<file path="config.mk">
export PLATFORM = ihp-sg13g2
export DESIGN_NAME = stopwatch_display_writer
export DESIGN_NICKNAME = d
export VERILOG_FILES = /design/src/rtl/stopwatch_display_writer.sv
export SDC_FILE = /design/constraint.sdc
export NUM_CORES = 1
export LEC_CHECK = 0
export BUFFER_PORTS_ARGS = -buffer_cell sg13g2_buf_4
export CORE_ASPECT_RATIO = 0.5
export CORE_MARGIN = 22
export CORE_UTILIZATION = 61
export CTS_CLUSTER_DIAMETER = 150
export DETAILED_ROUTE_END_ITERATION = 10
export GPL_ROUTABILITY_DRIVEN = 0
export GPL_TIMING_DRIVEN = 0
export PLACE_DENSITY = 0.82
export REMOVE_ABC_BUFFERS = 1
export SLEW_MARGIN = 30
export SYNTH_ARGS = -nofsm -noshare
export SYNTH_HDL_FRONTEND = slang
export SYNTH_SLANG_ARGS = --single-unit
</file>
<file path="constraint.sdc">
create_clock -name clk -period 1.6 [get_ports clk]
set_input_delay 0.08 -clock clk [delete_from_list [all_inputs] [get_ports clk]]
set_output_delay 0.08 -clock clk [all_outputs]
set_load 0.05 [all_outputs]
</file>
<file path="src/rtl/stopwatch_display_writer.sv">
// BCD stopwatch with run/stop/clear control that streams its ASCII digits into display RAM.
// Define LAP_HOLD_EN to enable the lap-hold feature; otherwise the lap input is ignored.
module stopwatch_display_writer #(
    parameter int DIGITS      = 4,
    parameter int TICK_PERIOD = 5000000,
    parameter int ADDR_W      = 6,
    parameter int BASE_ADDR   = 0
) (
    input  logic              clk,
    input  logic              rst,
    input  logic              start,
    input  logic              stop,
    input  logic              clear,
    input  logic              lap,
    output logic              we,
    output logic [ADDR_W-1:0] waddr,
    output logic [7:0]        wdata,
    output logic              running,
    output logic              overflow,
    output logic              tick
);

    localparam int CW = 4 * DIGITS;
    localparam int PW = $clog2(TICK_PERIOD);
    localparam int IW = (DIGITS > 1) ? $clog2(DIGITS) : 1;
    localparam logic [PW-1:0]     PRESC_MAX = PW'(TICK_PERIOD - 1);
    localparam logic [IW-1:0]     LAST_IDX  = IW'(DIGITS - 1);
    localparam logic [ADDR_W-1:0] BASE      = ADDR_W'(BASE_ADDR);

    typedef enum logic {IDLE, BURST} wstate_t;

    logic [PW-1:0] presc;
    logic [CW-1:0] count;
    logic [CW-1:0] count_inc;
    logic          count_wrap;
    logic          carry;
    logic          tick_due;
    logic [CW-1:0] source;

    wstate_t       wstate;
    logic          force_burst;
    logic [CW-1:0] shadow;
    logic [IW-1:0] idx;
    logic [3:0]    next_digit;

    always_comb begin
        carry     = 1'b1;
        count_inc = count;
        for (int i = 0; i < DIGITS; i++) begin
            if (carry) begin
                if (count[4*i +: 4] == 4'd9) begin
                    count_inc[4*i +: 4] = 4'd0;
                end else begin
                    count_inc[4*i +: 4] = count[4*i +: 4] + 4'd1;
                    carry = 1'b0;
                end
            end
        end
        count_wrap = carry;
    end

    // A stop or clear sampled on the same edge cancels a tick that was due.
    assign tick_due = running && !stop && !clear && (presc == PRESC_MAX);

    always_ff @(posedge clk) begin
        if (rst) begin
            running  <= 1'b0;
            presc    <= '0;
            count    <= '0;
            overflow <= 1'b0;
            tick     <= 1'b0;
        end else begin
            tick <= tick_due;
            if (stop) begin
                running <= 1'b0;
            end else if (start) begin
                running <= 1'b1;
            end
            if (clear) begin
                count    <= '0;
                presc    <= '0;
                overflow <= 1'b0;
            end else if (running && !stop) begin
                if (presc == PRESC_MAX) begin
                    presc <= '0;
                    count <= count_inc;
                    if (count_wrap) begin
                        overflow <= 1'b1;
                    end
                end else begin
                    presc <= presc + PW'(1);
                end
            end
        end
    end

`ifdef LAP_HOLD_EN
    logic          hold;
    logic [CW-1:0] lap_count;

    // Capture uses the pre-increment count when lap coincides with a tick.
    always_ff @(posedge clk) begin
        if (rst) begin
            hold      <= 1'b0;
            lap_count <= '0;
        end else if (clear) begin
            hold <= 1'b0;
        end else if (lap) begin
            if (!hold) begin
                lap_count <= count;
                hold      <= 1'b1;
            end else begin
                hold <= 1'b0;
            end
        end
    end

    assign source = hold ? lap_count : count;
`else
    logic unused_lap;
    assign unused_lap = lap;
    assign source     = count;
`endif

    always_comb begin
        next_digit = 4'd0;
        for (int k = 0; k < DIGITS; k++) begin
            if (IW'(k) == idx + IW'(1)) begin
                next_digit = shadow[4*(DIGITS-1-k) +: 4];
            end
        end
    end

    // force_burst makes the first idle cycle after reset paint all zeros.
    always_ff @(posedge clk) begin
        if (rst) begin
            wstate      <= IDLE;
            force_burst <= 1'b1;
            shadow      <= '0;
            idx         <= '0;
            we          <= 1'b0;
            waddr       <= BASE;
            wdata       <= 8'h30;
        end else if (wstate == IDLE) begin
            if (force_burst || (source != shadow)) begin
                shadow      <= source;
                force_burst <= 1'b0;
                wstate      <= BURST;
                idx         <= '0;
                we          <= 1'b1;
                waddr       <= BASE;
                wdata       <= {4'h3, source[CW-1 -: 4]};
            end
        end else begin
            if (idx == LAST_IDX) begin
                wstate <= IDLE;
                we     <= 1'b0;
            end else begin
                idx   <= idx + IW'(1);
                waddr <= waddr + ADDR_W'(1);
                wdata <= {4'h3, next_digit};
            end
        end
    end

endmodule

</file>
<file path="ihp-sg13g2_excerpts/config.mk">
# Excerpt of ihp-sg13g2/config.mk
# A value set with ?= is a default, which the design's own settings replace.
export DONT_USE_CELLS += \
sg13g2_lgcp_1 \
sg13g2_sighold \
sg13g2_slgcp_1 \
sg13g2_dfrbp_2
export IO_PLACER_V ?= Metal2
export IO_PLACER_H ?= Metal3
export CORE_MARGIN ?= 17.5
export PLACE_DENSITY ?= 0.65
export MIN_ROUTING_LAYER    ?= Metal2
export MAX_ROUTING_LAYER    ?= Metal5
</file>
<file path="ihp-sg13g2_excerpts/tech.lef">
# Excerpt of ihp-sg13g2/lef/sg13g2_tech.lef
LAYER Metal1
  TYPE ROUTING ;
  DIRECTION HORIZONTAL ;
  PITCH 0.42 ;
  WIDTH 0.16 ;
END Metal1
LAYER Metal2
  TYPE ROUTING ;
  DIRECTION VERTICAL ;
  PITCH 0.48 ;
  WIDTH 0.20 ;
END Metal2
LAYER Metal3
  TYPE ROUTING ;
  DIRECTION HORIZONTAL ;
  PITCH 0.42 ;
  WIDTH 0.20 ;
END Metal3
LAYER Metal4
  TYPE ROUTING ;
  DIRECTION VERTICAL ;
  PITCH 0.48 ;
  WIDTH 0.20 ;
END Metal4
LAYER Metal5
  TYPE ROUTING ;
  DIRECTION HORIZONTAL ;
  PITCH 0.42 ;
  WIDTH 0.20 ;
END Metal5
# Excerpt of ihp-sg13g2/lef/sg13g2_stdcell.lef
SITE CoreSite
  CLASS CORE ;
  SIZE 0.48 BY 3.78 ;
END CoreSite
</file>
<file path="ihp-sg13g2_excerpts/setRC.tcl">
# Excerpt of ihp-sg13g2/setRC.tcl
# kohm/um and pF/um, for estimates until the routed wires are extracted.
set_layer_rc -layer Metal2 -resistance 2.53519E-03 -capacitance 1.69121E-04
set_layer_rc -layer Metal3 -resistance 1.54329E-03 -capacitance 1.82832E-04
set_layer_rc -layer Metal4 -resistance 6.31424E-04 -capacitance 1.66454E-04
set_layer_rc -layer Metal5 -resistance 6.84051E-04 -capacitance 8.57431E-05
set_wire_rc -signal -resistance 2.07259E-03 -capacitance 1.73072E-04
set_wire_rc -clock -resistance 2.48603E-03 -capacitance 1.44812E-04
</file>
<file path="ihp-sg13g2_excerpts/cells.lib">
/* Parts of the Liberty data used for synthesis and timing (excerpt, values as in the source). It
   holds, for a selection of cell families, the type with the most total area after synthesis (run
   1). Some cells of the worst setup path after synthesis (run 1) are included. Delay tables are
   given for some arcs of that path, cut to the rows and columns near its slews and loads. Of an
   arc's conditions, only those that set its delay on the path are kept. The other tables are
   samples, cut to their first index points. Other cells, attributes and tables are omitted. */
/* ihp-sg13g2/lib/sg13g2_stdcell_typ_1p20V_25C.lib */
library (sg13g2_stdcell_typ_1p20V_25C) {
  delay_model : table_lookup;
  capacitive_load_unit (1,pf);
  leakage_power_unit : "1pW";
  time_unit : "1ns";
  voltage_unit : "1V";
  input_threshold_pct_fall : 50;
  input_threshold_pct_rise : 50;
  nom_temperature : 25;
  nom_voltage : 1.2;
  output_threshold_pct_fall : 50;
  output_threshold_pct_rise : 50;
  slew_lower_threshold_pct_fall : 20;
  slew_lower_threshold_pct_rise : 20;
  slew_upper_threshold_pct_fall : 80;
  slew_upper_threshold_pct_rise : 80;
  operating_conditions (sg13g2_stdcell_typ_1p20V_25C) {
    process : 1;
    temperature : 25;
    voltage : 1.2;
  }
  power_lut_template (POWER_7x7ds1) {
    variable_1 : input_transition_time;
    variable_2 : total_output_net_capacitance;
  }
  lu_table_template (TIMING_DELAY_7x7ds1) {
    variable_1 : input_net_transition;
    variable_2 : total_output_net_capacitance;
  }
  power_lut_template (passive_POWER_7x1ds1) {
    variable_1 : input_transition_time;
  }
  cell (sg13g2_a21oi_1) {
    area : 9.072;
    cell_leakage_power : 114.477;
    pin (Y) {
      direction : "output";
      function : "!((A1*A2)+B1)";
    }
    pin (A1) {
      direction : "input";
      capacitance : 0.00301392;
    }
    pin (A2) {
      direction : "input";
      capacitance : 0.00304949;
    }
    pin (B1) {
      direction : "input";
      capacitance : 0.00287829;
    }
  }
  cell (sg13g2_and2_1) {
    area : 9.072;
    pin (X) {
      direction : "output";
      function : "(A*B)";
      timing () {
        related_pin : "B";
        timing_sense : positive_unate;
        timing_type : combinational;
        cell_fall (TIMING_DELAY_7x7ds1) {
          index_1 ("0.0186, 0.0966");
          index_2 ("0.001, 0.0234");
          values ( \
            "0.0614448, 0.117965", \
            "0.0973659, 0.155017" \
          );
        }
      }
    }
    pin (A) {
      direction : "input";
      capacitance : 0.00254256;
    }
    pin (B) {
      direction : "input";
      capacitance : 0.00253612;
    }
  }
  cell (sg13g2_buf_2) {
    area : 9.072;
    pin (X) {
      direction : "output";
      function : "A";
      timing () {
        related_pin : "A";
        timing_sense : positive_unate;
        timing_type : combinational;
        cell_fall (TIMING_DELAY_7x7ds1) {
          index_1 ("0.0186, 0.0966");
          index_2 ("0.001, 0.0468, 0.078");
          values ( \
            "0.0610477, 0.122568, 0.157706", \
            "0.0973287, 0.160149, 0.195372" \
          );
        }
      }
    }
    pin (A) {
      direction : "input";
      capacitance : 0.00261926;
    }
  }
  cell (sg13g2_dfrbpq_1) {
    area : 48.9888;
    cell_leakage_power : 510.516;
    pin (Q) {
      direction : "output";
      function : "IQ";
    }
    pin (CLK) {
      direction : "input";
      capacitance : 0.00276968;
      internal_power () {
        rise_power (passive_POWER_7x1ds1) {
          index_1 ("0.0186, 0.0966, 0.174");
          values ( \
            "0.0110468, 0.0106605, 0.0106869" \
          );
        }
      }
    }
    pin (D) {
      direction : "input";
      capacitance : 0.00141962;
    }
    pin (RESET_B) {
      direction : "input";
      capacitance : 0.00508666;
    }
    ff (IQ,IQN) {
      clear : "RESET_B'";
      clocked_on : "CLK";
      next_state : "D";
    }
  }
  cell (sg13g2_mux2_1) {
    area : 18.144;
    pin (X) {
      direction : "output";
      function : "(!S*A0)+(S*A1)";
      timing () {
        related_pin : "S";
        timing_sense : negative_unate;
        timing_type : combinational;
        when : "(A0 * !A1)";
        cell_fall (TIMING_DELAY_7x7ds1) {
          index_1 ("0.0186, 0.0966, 0.174");
          index_2 ("0.001, 0.0234, 0.039");
          values ( \
            "0.138607, 0.204684, 0.240811", \
            "0.171992, 0.237997, 0.274246", \
            "0.193266, 0.259153, 0.295551" \
          );
        }
      }
    }
    pin (A0) {
      direction : "input";
      capacitance : 0.00278055;
    }
    pin (A1) {
      direction : "input";
      capacitance : 0.00288461;
    }
    pin (S) {
      direction : "input";
      capacitance : 0.00505031;
    }
  }
  cell (sg13g2_nand2_1) {
    area : 7.2576;
    cell_leakage_power : 81.2456;
    pin (Y) {
      direction : "output";
      function : "!(A*B)";
    }
    pin (A) {
      direction : "input";
      capacitance : 0.00288593;
    }
    pin (B) {
      direction : "input";
      capacitance : 0.00297812;
    }
  }
  cell (sg13g2_nand3b_1) {
    area : 12.7008;
    pin (Y) {
      direction : "output";
      function : "!(!A_N*B*C)";
      timing () {
        related_pin : "B";
        timing_sense : negative_unate;
        timing_type : combinational;
        cell_fall (TIMING_DELAY_7x7ds1) {
          index_1 ("0.174, 0.3294");
          index_2 ("0.001, 0.0234");
          values ( \
            "0.0980159, 0.25704", \
            "0.121287, 0.31072" \
          );
        }
      }
    }
    pin (A_N) {
      direction : "input";
      capacitance : 0.00222256;
    }
    pin (B) {
      direction : "input";
      capacitance : 0.00297309;
    }
    pin (C) {
      direction : "input";
      capacitance : 0.00298984;
    }
  }
  cell (sg13g2_nor2_1) {
    area : 7.2576;
    cell_leakage_power : 82.9235;
    pin (Y) {
      direction : "output";
      function : "!(A+B)";
    }
    pin (A) {
      direction : "input";
      capacitance : 0.00304068;
    }
    pin (B) {
      direction : "input";
      capacitance : 0.00291906;
    }
  }
  cell (sg13g2_xnor2_1) {
    area : 14.5152;
    cell_leakage_power : 194.767;
    pin (Y) {
      direction : "output";
      function : "!(A^B)";
      internal_power () {
        related_pin : "B";
        rise_power (POWER_7x7ds1) {
          index_1 ("0.0186, 0.0966");
          index_2 ("0.001, 0.0234");
          values ( \
            "0.00795466, 0.0079216", \
            "0.00761747, 0.00777512" \
          );
        }
      }
    }
    pin (A) {
      direction : "input";
      capacitance : 0.00562179;
    }
    pin (B) {
      direction : "input";
      capacitance : 0.00508831;
    }
  }
}
</file>
---- The excerpt's cells in the synthesized netlist (run 1) ----
cells by type
  cell type                      count  area (µm²)
  dfrbpq_1                       73     3576.2
  xnor2_1                        27     391.9
  nand2_1                        47     341.1
  a21oi_1                        31     281.2
  nor2_1                         38     275.8
  buf_2                          5      45.4
  mux2_1                         2      36.3
  nand3b_1                       2      25.4
  and2_1                         1      9.1
  types not in the excerpt (26)  219    2462.0
  all cells                      445    7444.3

---- Slew, load and delay along the worst setup path after synthesis (run 1) ----
OpenSTA, ideal clock, no wires.
start of the path
  path type ............................... flip-flop to flip-flop
  launch clock arrival .................... 0.0000 ns
arc by arc
  cell type  arc     transitions  input transition (ns)  load (pF)  cell delay (ns)  arrival at the output (ns)
  dfrbpq_1   CLK->Q  rise->rise   0.0000                 0.0584     0.3098           0.3098
  nand3b_1   B->Y    rise->fall   0.2433                 0.0106     0.1820           0.4918
  nor3_2     C->Y    fall->rise   0.1370                 0.0160     0.1498           0.6416
  nand4_1    A->Y    rise->fall   0.1490                 0.0026     0.1095           0.7512
  buf_2      A->X    fall->fall   0.0872                 0.0190     0.1175           0.8687
  nor3_2     C->Y    fall->rise   0.0435                 0.0171     0.1273           0.9960
  mux2_1     S->X    rise->fall   0.1476                 0.0025     0.1904           1.1864
  and2_1     B->X    fall->fall   0.0340                 0.0014     0.0696           1.2560
at the end point
  arrival time ............................ 1.2560 ns
  data required time ...................... 1.4828 ns
  setup slack ............................. 0.2267 ns

==> results.json, run 1 <==
{
  "r2r_slack_ns": 0.1,
  "finish.utilization": 0.7431,
  "ctsLongestPathBuffers": 2,
  "yosys_warnings": 1,
  "clock_latency_ns": 0.29,
  "r2r_cells": 8,
  "hpwl_mm": 8.488,
  "p_per_area_nw_per_um2": 544.8,
  "cts_sinks": 73,
  "reg2reg_to": "waddr[5]",
  "placementRows": 20,
  "via_per_inst": 5.574,
  "min_period_over_period": 0.9379,
  "tns_ns": 0,
  "ys_seq_elements": 73,
  "period_needed_ns": 1.501,
  "port_buffers": 18,
  "cts_tree": "done",
  "synth_top_area_share": 0.4804,
  "synth_area_leader_cell": "dfrbpq_1",
  "grt_pass1_wl_mm": 19.13,
  "syn_to_final_growth_pct": 17.72,
  "cp-startpoint": "count[2]",
  "grt_antenna_before_repair": 0,
  "worst_pin_slew_ns": 0.2845,
  "r2r_start": "count[2]",
  "io_pins": 24,
  "synth_area_um2": 7444,
  "maxSlewHeadroom": 0.8865,
  "drc_errors": 0,
  "avgRoutedWirePerCell_um": 20.64,
  "grt_overflow": 0,
  "gr-usage-all-layers": 0.06886,
  "violations": "max-fanout violations",
  "firstDrtPassIters": 4,
  "fin_area_um2": 8764,
  "grt_pass1_vias": 3190,
  "htreeDepth": 4,
  "skew_ns": 0.007077,
  "wl_metal4_um": 448,
  "status": "complete, but fails checks",
  "netlist_instances": 445,
  "diodes": 0,
  "synth.yosys.seq_area_share": 0.4804,
  "drv_fanout": 1,
  "finalHoldViolations": 0,
  "hold_path.class": "input pin to register",
  "cts.reportedPaths.clkPinSlew_ns": 0.03,
  "wl_metal3_mm": 4.718,
  "dr.first_iter.drc_count": 135,
  "setup_viol": 0,
  "core_area_um2": 11790,
  "mostFrequentLayoutCells": "tiehi, dfrbpq_1, nand2_1",
  "die_h_um": 122.1,
  "avgSynthCellArea_um2": 16.73,
  "slew_violations": 0,
  "maxCapViolCount": 0,
  "place_area_um2": 7916,
  "cts-root-buf": "buf_8",
  "ys_types": 35,
  "grt_max_degree": 17,
  "final_common_cell": "tiehi",
  "dp_worst_setup_slack_ns": -0.2261,
  "end_kind": "register",
  "synth_area_leaders": "dfrbpq_1, xnor2_1, nand2_1",
  "cp-endpoint": "waddr[5]",
  "ant_nets": 0,
  "fin_nets": 557,
  "vias": 3099,
  "wl_mm": 11.48,
  "crit_type": "register to register",
  "p_leak_nw": 247.2,
  "regArea_um2": 3578,
  "fin_ws_ns": 0.09942,
  "arrival_ns": 1.67,
  "multi_input_area_um2": 3279,
  "start_util": 0.6312,
  "ir_drop_uv": 11150,
  "die-area_um2": 24450,
  "cp_max_fo": 8,
  "die_w_um": 200.2,
  "worstPathRequired_ns": 1.77,
  "numCtsBuffers": 17,
  "n_tap_cell": 0,
  "drive_above_1_share": 0.1097,
  "cp-start-kind": "register",
  "fillers": 497,
  "metal2_length_mm": 6.308,
  "max_freq_ghz": 0.6664,
  "topRoutingLayerUsed": "Metal4"
}
[area by class of cell]
type / instances / share of cell area
sequential: 73 / 0.4083
multi-input combinational: 324 / 0.3741
inverter: 10 / 0.006211
clock inverter: 7 / 0.004348
tie: 77 / 0.06377
timing repair buffer: 48 / 0.05776
clock buffer: 17 / 0.08551
[logic make-up after synthesis]
family,share of synthesized area
XOR/XNOR,0.08774
buffers and inverters,0.07751
other,0.001950
AND/OR/NAND/NOR,0.2625
AO/OA/AOI/OAI,0.08504
flip-flops,0.4804
multiplexers,0.004875
[routing by layer]
metal	GRT usage	up-vias
Metal4	0.001539	0
Metal1	-	1682
Metal5	0	-
Metal2	0.1862	1340
Metal3	0.09994	77
[worst min-delay path by stage]
stage,startpoint,endpoint,slack [ns],cells past startpoint
5_1_grt,clear,overflow,0.05,3
3_5_place_dp,stop,running,0.22,2
4_1_cts,clear,overflow,0.04,3
6_report,clear,overflow,0.05,3
3_3_place_gp,stop,running,0.22,2
2_1_floorplan,rst,shadow[0],0.13,1
[repair_timing]
| item | CTS | global route |
|---|---|---|
| setup endpoints to repair | 19 | 22 |
| hold endpoints to repair | 1 | 0 |
| resized for setup | 0 | 3 |
| hold buffers | 2 | 0 |
| setup buffers | 1 | 1 |
| pin swaps | 1 | 2 |
[metrics by stage]
step / instances / total power, W / hold slack, ns
global placement: 502 / 0.002653 / 0.2211
floorplan: 484 / 0.002612 / 0.1299
global route: 556 / 0.004889 / 0.05409
finish: 556 / 0.004775 / 0.04831
detailed placement: 528 / 0.002669 / 0.2243
CTS: 555 / 0.004796 / 0.03809
[sequential cells by signal, summed over array words and instances, names as in the netlist]
signal	cells
shadow	16
presc	23
we	1
overflow	1
wstate	1
wdata	4
force_burst	1
tick	1
waddr	6
count	16
idx	2
running	1
[synth_stat cells, drive strengths merged]
library cell,instances
a21o,2
a21oi,41
a22oi,5
xor2,18
nor3,9
or4,2
nor4,8
dfrbpq,73
and4,1
nand4,19
inv,10
or2,4
mux2,2
o21ai,14
nand3,18
nand2b,31
or3,4
nand2,47
nor2b,20
and3,4
nor2,45
buf,36
tiehi,1
nand3b,2
xnor2,27
and2,1
tielo,1
[report_power, final]
part	internal (W)	total, W	switching, W
Clock	0.00151	0.00212	0.000612
Combinational	0.0000532	0.000164	0.000111
Sequential	0.00249	0.00249	0.00000620
[worst max-delay path, stage by stage, from the launching register on]
cell      delay, ns
dfrbpq_1       0.26
xnor2_1        0.14
nand4_1        0.15
nor4_2         0.20
a21oi_2        0.09
buf_1          0.12
buf_2          0.13
or2_2          0.22
nor2_2         0.07
Power figures use the tool's default switching activity.
==> run 2: changes to the inputs <==
- clock period: 1.6 -> 1.7 ns (I/O delays scaled with it)
==> run 2 against run 1 <==
- clock power is 6% lower
- fmax shrank 3.4%
- the run still ends with max-fanout violations unresolved
- die area is the same
- register-to-register slack better by 0.05 ns
- count of clock-buffer cells in the layout stayed put
- cell area is essentially flat
- sequential share of layout area about the same
- utilization hardly changed
- clock skew is essentially flat
- non-clock buffer count did not move
- flip-flop and latch count unchanged
==> results.json, run 2 (synthesis results as in run 1) <==
{
  "ant_nets": 0,
  "die-area_um2": 24450,
  "drc_errors": 0,
  "place_area_um2": 7916,
  "wl_mm": 11.44,
  "grt_pass1_vias": 3190,
  "finalNonFillerCells": 556,
  "cp_max_fo": 8,
  "die_h_um": 122.1,
  "min_period_over_period": 0.9136,
  "io_pins": 24,
  "arrival_ns": 1.72,
  "maxCapViolCount": 0,
  "worst_pin_slew_ns": 0.2880,
  "die_w_um": 200.2,
  "whs_ns": 0.05570,
  "start_util": 0.6312,
  "fillers": 498,
  "setup_viol": 0,
  "firstDrtPassIters": 4,
  "wl_metal3_mm": 4.736,
  "placementRows": 20,
  "wl_metal4_um": 253,
  "maxSlewHeadroom": 0.8851,
  "period_needed_ns": 1.553,
  "via_per_inst": 5.572,
  "final_common_cell": "tiehi",
  "dr.first_iter.drc_count": 143,
  "hpwl_mm": 8.488,
  "grt_antenna_before_repair": 0,
  "cts_sinks": 73,
  "metal2_length_mm": 6.446,
  "gr-usage-all-layers": 0.06886,
  "fin_nets": 557,
  "top_regs": "presc x23, count x16, shadow x16",
  "violations": "max-fanout violations",
  "status": "complete, but fails checks",
  "n_tap_cell": 0,
  "p_per_area_nw_per_um2": 513.1,
  "ir_drop_uv": 10520,
  "vias": 3098,
  "drive_above_1_share": 0.1043,
  "grt_max_degree": 17,
  "cp-start-kind": "register",
  "core_area_um2": 11790,
  "cts_tree": "done",
  "drv_fanout": 1,
  "ctsLongestPathBuffers": 2,
  "crit_type": "register to register",
  "top_register": "presc",
  "grt_overflow": 0,
  "hold_path.class": "input pin to register",
  "total_power_w": 0.004494,
  "max_freq_ghz": 0.6439,
  "skew_ns": 0.006727,
  "p_leak_nw": 247.0,
  "clock_latency_ns": 0.29,
  "port_buffers": 18,
  "largest_reg_flops": 23,
  "fin_area_um2": 8758,
  "rsz0062_at_grt": "false",
  "mostFrequentLayoutCells": "tiehi, dfrbpq_1, nand2_1",
  "cts.reportedPaths.clkPinSlew_ns": 0.03,
  "tns_ns": 0,
  "cts-root-buf": "buf_8",
  "grt_pass1_wl_mm": 19.13,
  "slew_violations": 0,
  "diodes": 0,
  "numCtsBuffers": 17,
  "dp.cells": 528,
  "end_kind": "register",
  "htreeDepth": 4,
  "finalHoldViolations": 0,
  "syn_to_final_growth_pct": 17.65,
  "worstPathRequired_ns": 1.87,
  "avgRoutedWirePerCell_um": 20.57
}
-- run 2: cell count changes in the layout (fill, tap and decap cells not counted) --
cell	delta
buf_1	+1
buf_2	-1
dfrbpq_1	+1
dfrbpq_2	-1
or2_1	+1
or2_2	-1
-- run 2: repair_timing --
item / in CTS / in global routing
setup endpoints to repair: 9 / 6
pin swaps: 1 / 1
gates cloned: 0 / 0
gates resized for setup: 0 / 0
hold endpoints to repair: 1 / 0
hold buffers: 2 / 0
setup buffers: 1 / 1
-- run 2: final timing paths --
kind | startpoint | end | slack (ns) | cells after the start
worst max-delay path | count[11] | waddr[5] | 0.15 | 8
worst min-delay path | clear | overflow | 0.06 | 3
worst max register to register | count[11] | waddr[5] | 0.15 | 8
worst min register to register | wdata[1] | wdata[1] | 0.30 | 2
-- run 2: area by class of cell --
cell class | count | area, um^2 | area share
sequential | 73 | 3576 | 0.4083
tie | 77 | 558.8 | 0.06381
clock buffer | 17 | 749.3 | 0.08556
timing repair buffer | 48 | 504.4 | 0.05759
multi-input combinational | 324 | 3277 | 0.3741
inverter | 10 | 54.43 | 0.006215
clock inverter | 7 | 38.10 | 0.004351
-- run 2: worst max-delay path, cell delays in order, from the launching register on --
cell and delay (ns):
dfrbpq_1 0.25, xnor2_1 0.13, nand4_1 0.16, nor4_2 0.21, a21oi_2 0.09, buf_1 0.12, buf_1 0.14, or2_1 0.25
nor2_2 0.08
-- run 2: where the power goes --
group          switching [W]  internal [W]
Combinational       0.000104     0.0000494
Clock               0.000577       0.00142
Sequential        0.00000588       0.00234
-- run 2: per-layer routing --
metal | global-route usage | part of all wire | vias up
Metal1 | - | - | 1685
Metal2 | 0.1862 | 0.56 | 1365
Metal3 | 0.09994 | 0.41 | 48
Metal4 | 0.001539 | 0.022 | 0
Metal5 | 0 | 0 | -
-- run 2: through the flow --
step                utilization  setup WS, ns
floorplan                     -        0.1820
global placement         0.6552       -0.2092
detailed placement       0.6712       -0.1261
CTS                      0.7414        0.1062
global route             0.7426       0.01657
finish                   0.7426        0.1469
==> run 3: changes to the inputs <==
==> constraint.sdc (replaced) <==
create_clock -name clk -period 1.7 [get_ports clk]
set_input_delay 0.34 -clock clk [delete_from_list [all_inputs] [get_ports clk]]
set_output_delay 0.34 -clock clk [all_outputs]
set_load 0.05 [all_outputs]
==> run 3 against run 2 <==
- utilization is 0.28 points lower
- fmax decreased by 0.38%
- flip-flop and latch count unchanged
- setup slack lost 0.0059 ns
- die area did not move
- wire length down 0.51%
- non-clock buffer count is 2 lower
- critical path depth unchanged
- register-to-register slack about the same
- highest routed layer unchanged
- the run still ends with max-fanout violations unresolved
- sequential power is essentially flat
==> results.json, run 3 (synthesis results as in run 1) <==
{
  "status": "complete, but fails checks",
  "violations": "max-fanout violations",
  "crit_chain": "xnor2_1 -> nand4_1 -> nor4_2 -> a21oi_2 -> buf_1 -> buf_1 -> or2_1 -> nor2_2",
  "cts.reportedPaths.clkPinSlew_ns": 0.03,
  "ant_nets": 0,
  "reg2reg_to": "waddr[5]",
  "cp_max_fo": 8,
  "grt_overflow": 0,
  "cts-root-buf": "buf_8",
  "rsz0062_at_grt": "false",
  "htreeDepth": 4,
  "arrival_ns": 1.73,
  "top_register": "presc",
  "cp-start-kind": "register",
  "wl_mm": 11.38,
  "fillers": 498,
  "fin_ws_ns": 0.1410,
  "grt_pass1_wl_mm": 19.09,
  "gr-usage-all-layers": 0.06873,
  "cts_sinks": 73,
  "avgRoutedWirePerCell_um": 20.54,
  "port_buffers": 18,
  "finalHoldViolations": 0,
  "slowest_delay_ns": 0.25,
  "r2r_start": "count[11]",
  "hold_depth": 2,
  "maxSlewHeadroom": 0.8859,
  "drc_errors": 0,
  "n_tap_cell": 0,
  "syn_to_final_growth_pct": 17.21,
  "p_per_area_nw_per_um2": 514.6,
  "die-area_um2": 24450,
  "ir_drop_uv": 10490,
  "grt_antenna_before_repair": 0,
  "final_common_cell": "tiehi",
  "placementRows": 20,
  "via_per_inst": 5.554,
  "hold_path.class": "input pin to register",
  "top_regs": "presc x23, count x16, shadow x16",
  "skew_ns": 0.007047,
  "end_kind": "register",
  "min_period_over_period": 0.9171,
  "fin_nets": 555,
  "ctsLongestPathBuffers": 2,
  "place_area_um2": 7916,
  "cp_common_cell": "buf_1",
  "cpMaxStageDelayCell": "dfrbpq_1",
  "drv_fanout": 1,
  "whs_endpoint": "running",
  "grt_max_degree": 17,
  "start_util": 0.6312,
  "dr.first_iter.drc_count": 138,
  "firstDrtPassIters": 4,
  "max_freq_ghz": 0.6414,
  "crit_type": "register to register",
  "io_pins": 24,
  "dp_worst_setup_slack_ns": -0.1261,
  "p_leak_nw": 249.0,
  "die_h_um": 122.1,
  "hpwl_mm": 8.488,
  "setup_viol": 0,
  "r2r_slack_ns": 0.14,
  "period_needed_ns": 1.559,
  "maxCapViolCount": 0,
  "regArea_um2": 3576,
  "cts_tree": "done",
  "min_from": "stop",
  "mostFrequentLayoutCells": "tiehi, dfrbpq_1, nand2_1",
  "r2r_cells": 8,
  "largest_reg_flops": 23,
  "fin_area_um2": 8725,
  "slew_violations": 0,
  "drive_above_1_share": 0.1047,
  "worst_pin_slew_ns": 0.2862,
  "die_w_um": 200.2,
  "multi_input_area_um2": 3277,
  "clock_latency_ns": 0.29,
  "grt_pass1_vias": 3183,
  "diodes": 0,
  "core_area_um2": 11790,
  "vias": 3077,
  "numCtsBuffers": 17,
  "worstPathRequired_ns": 1.87,
  "cts_resized": 0
}
-- run 3: what timing repair did --
| item | CTS | global route |
|---|---|---|
| pin swaps | 1 | 1 |
| hold buffers | 0 | 0 |
| setup buffers | 1 | 1 |
| setup endpoints to repair | 9 | 6 |
-- run 3: metal layers --
layer / global-route usage / wire [um] / vias to the layer above
Metal1: - / - / 1681
Metal4: 0.001539 / 302 / 0
Metal3: 0.09994 / 4747 / 51
Metal5: 0 / 0 / -
Metal2: 0.1856 / 6328 / 1345
-- run 3: worst max-delay path: cells and delay by family (launching register included) --
family / cells / cell delay (ns)
compound gates: 1 / 0.09
xor+xnor: 1 / 0.13
buf+inv: 2 / 0.26
flops: 1 / 0.25
simple gates: 4 / 0.70
-- run 3: final cells by class --
cell class                 instances  area share
clock buffer                      17     0.08588
sequential                        73      0.4099
tie                               77     0.06405
multi-input combinational        324      0.3755
clock inverter                     7    0.004367
timing repair buffer              46     0.05407
inverter                          10    0.006238
-- run 3: power by group --
group	internal [W]	total (W)	switching (W)
logic	0.0000471	0.000151	0.000104
clock network	0.00142	0.00199	0.000577
registers	0.00234	0.00235	0.00000588
total	0.00380	0.00449	0.000686
-- run 3: metrics by stage --
| step | power (W) | setup TNS (ns) | utilization | hold WS [ns] | cells |
|---|---|---|---|---|---|
| 4_1_cts | 0.004511 | 0 | 0.7386 | 0.1813 | 553 |
| 5_1_grt | 0.004598 | 0 | 0.7398 | 0.1748 | 554 |
| 3_3_place_gp | 0.002497 | -2.890 | 0.6552 | 0.2770 | 502 |
| 3_5_place_dp | 0.002512 | -1.107 | 0.6712 | 0.2965 | 528 |
| 6_report | 0.004490 | 0 | 0.7398 | 0.1899 | 554 |
| 2_1_floorplan | 0.002459 | 0 | - | 0.2790 | 484 |
-- run 3: worst max-delay path by stage --
stage | startpoint | end | slack [ns] | depth (start not counted)
floorplan | count[0] | idx[1] | 0.18 | 6
global placement | rst | presc[22] | -0.24 | 5
finish | count[11] | waddr[5] | 0.14 | 8
global route | count[15] | waddr[3] | 0.02 | 8
CTS | presc[1] | count[12] | 0.11 | 6
detailed placement | count[1] | waddr[1] | -0.13 | 8
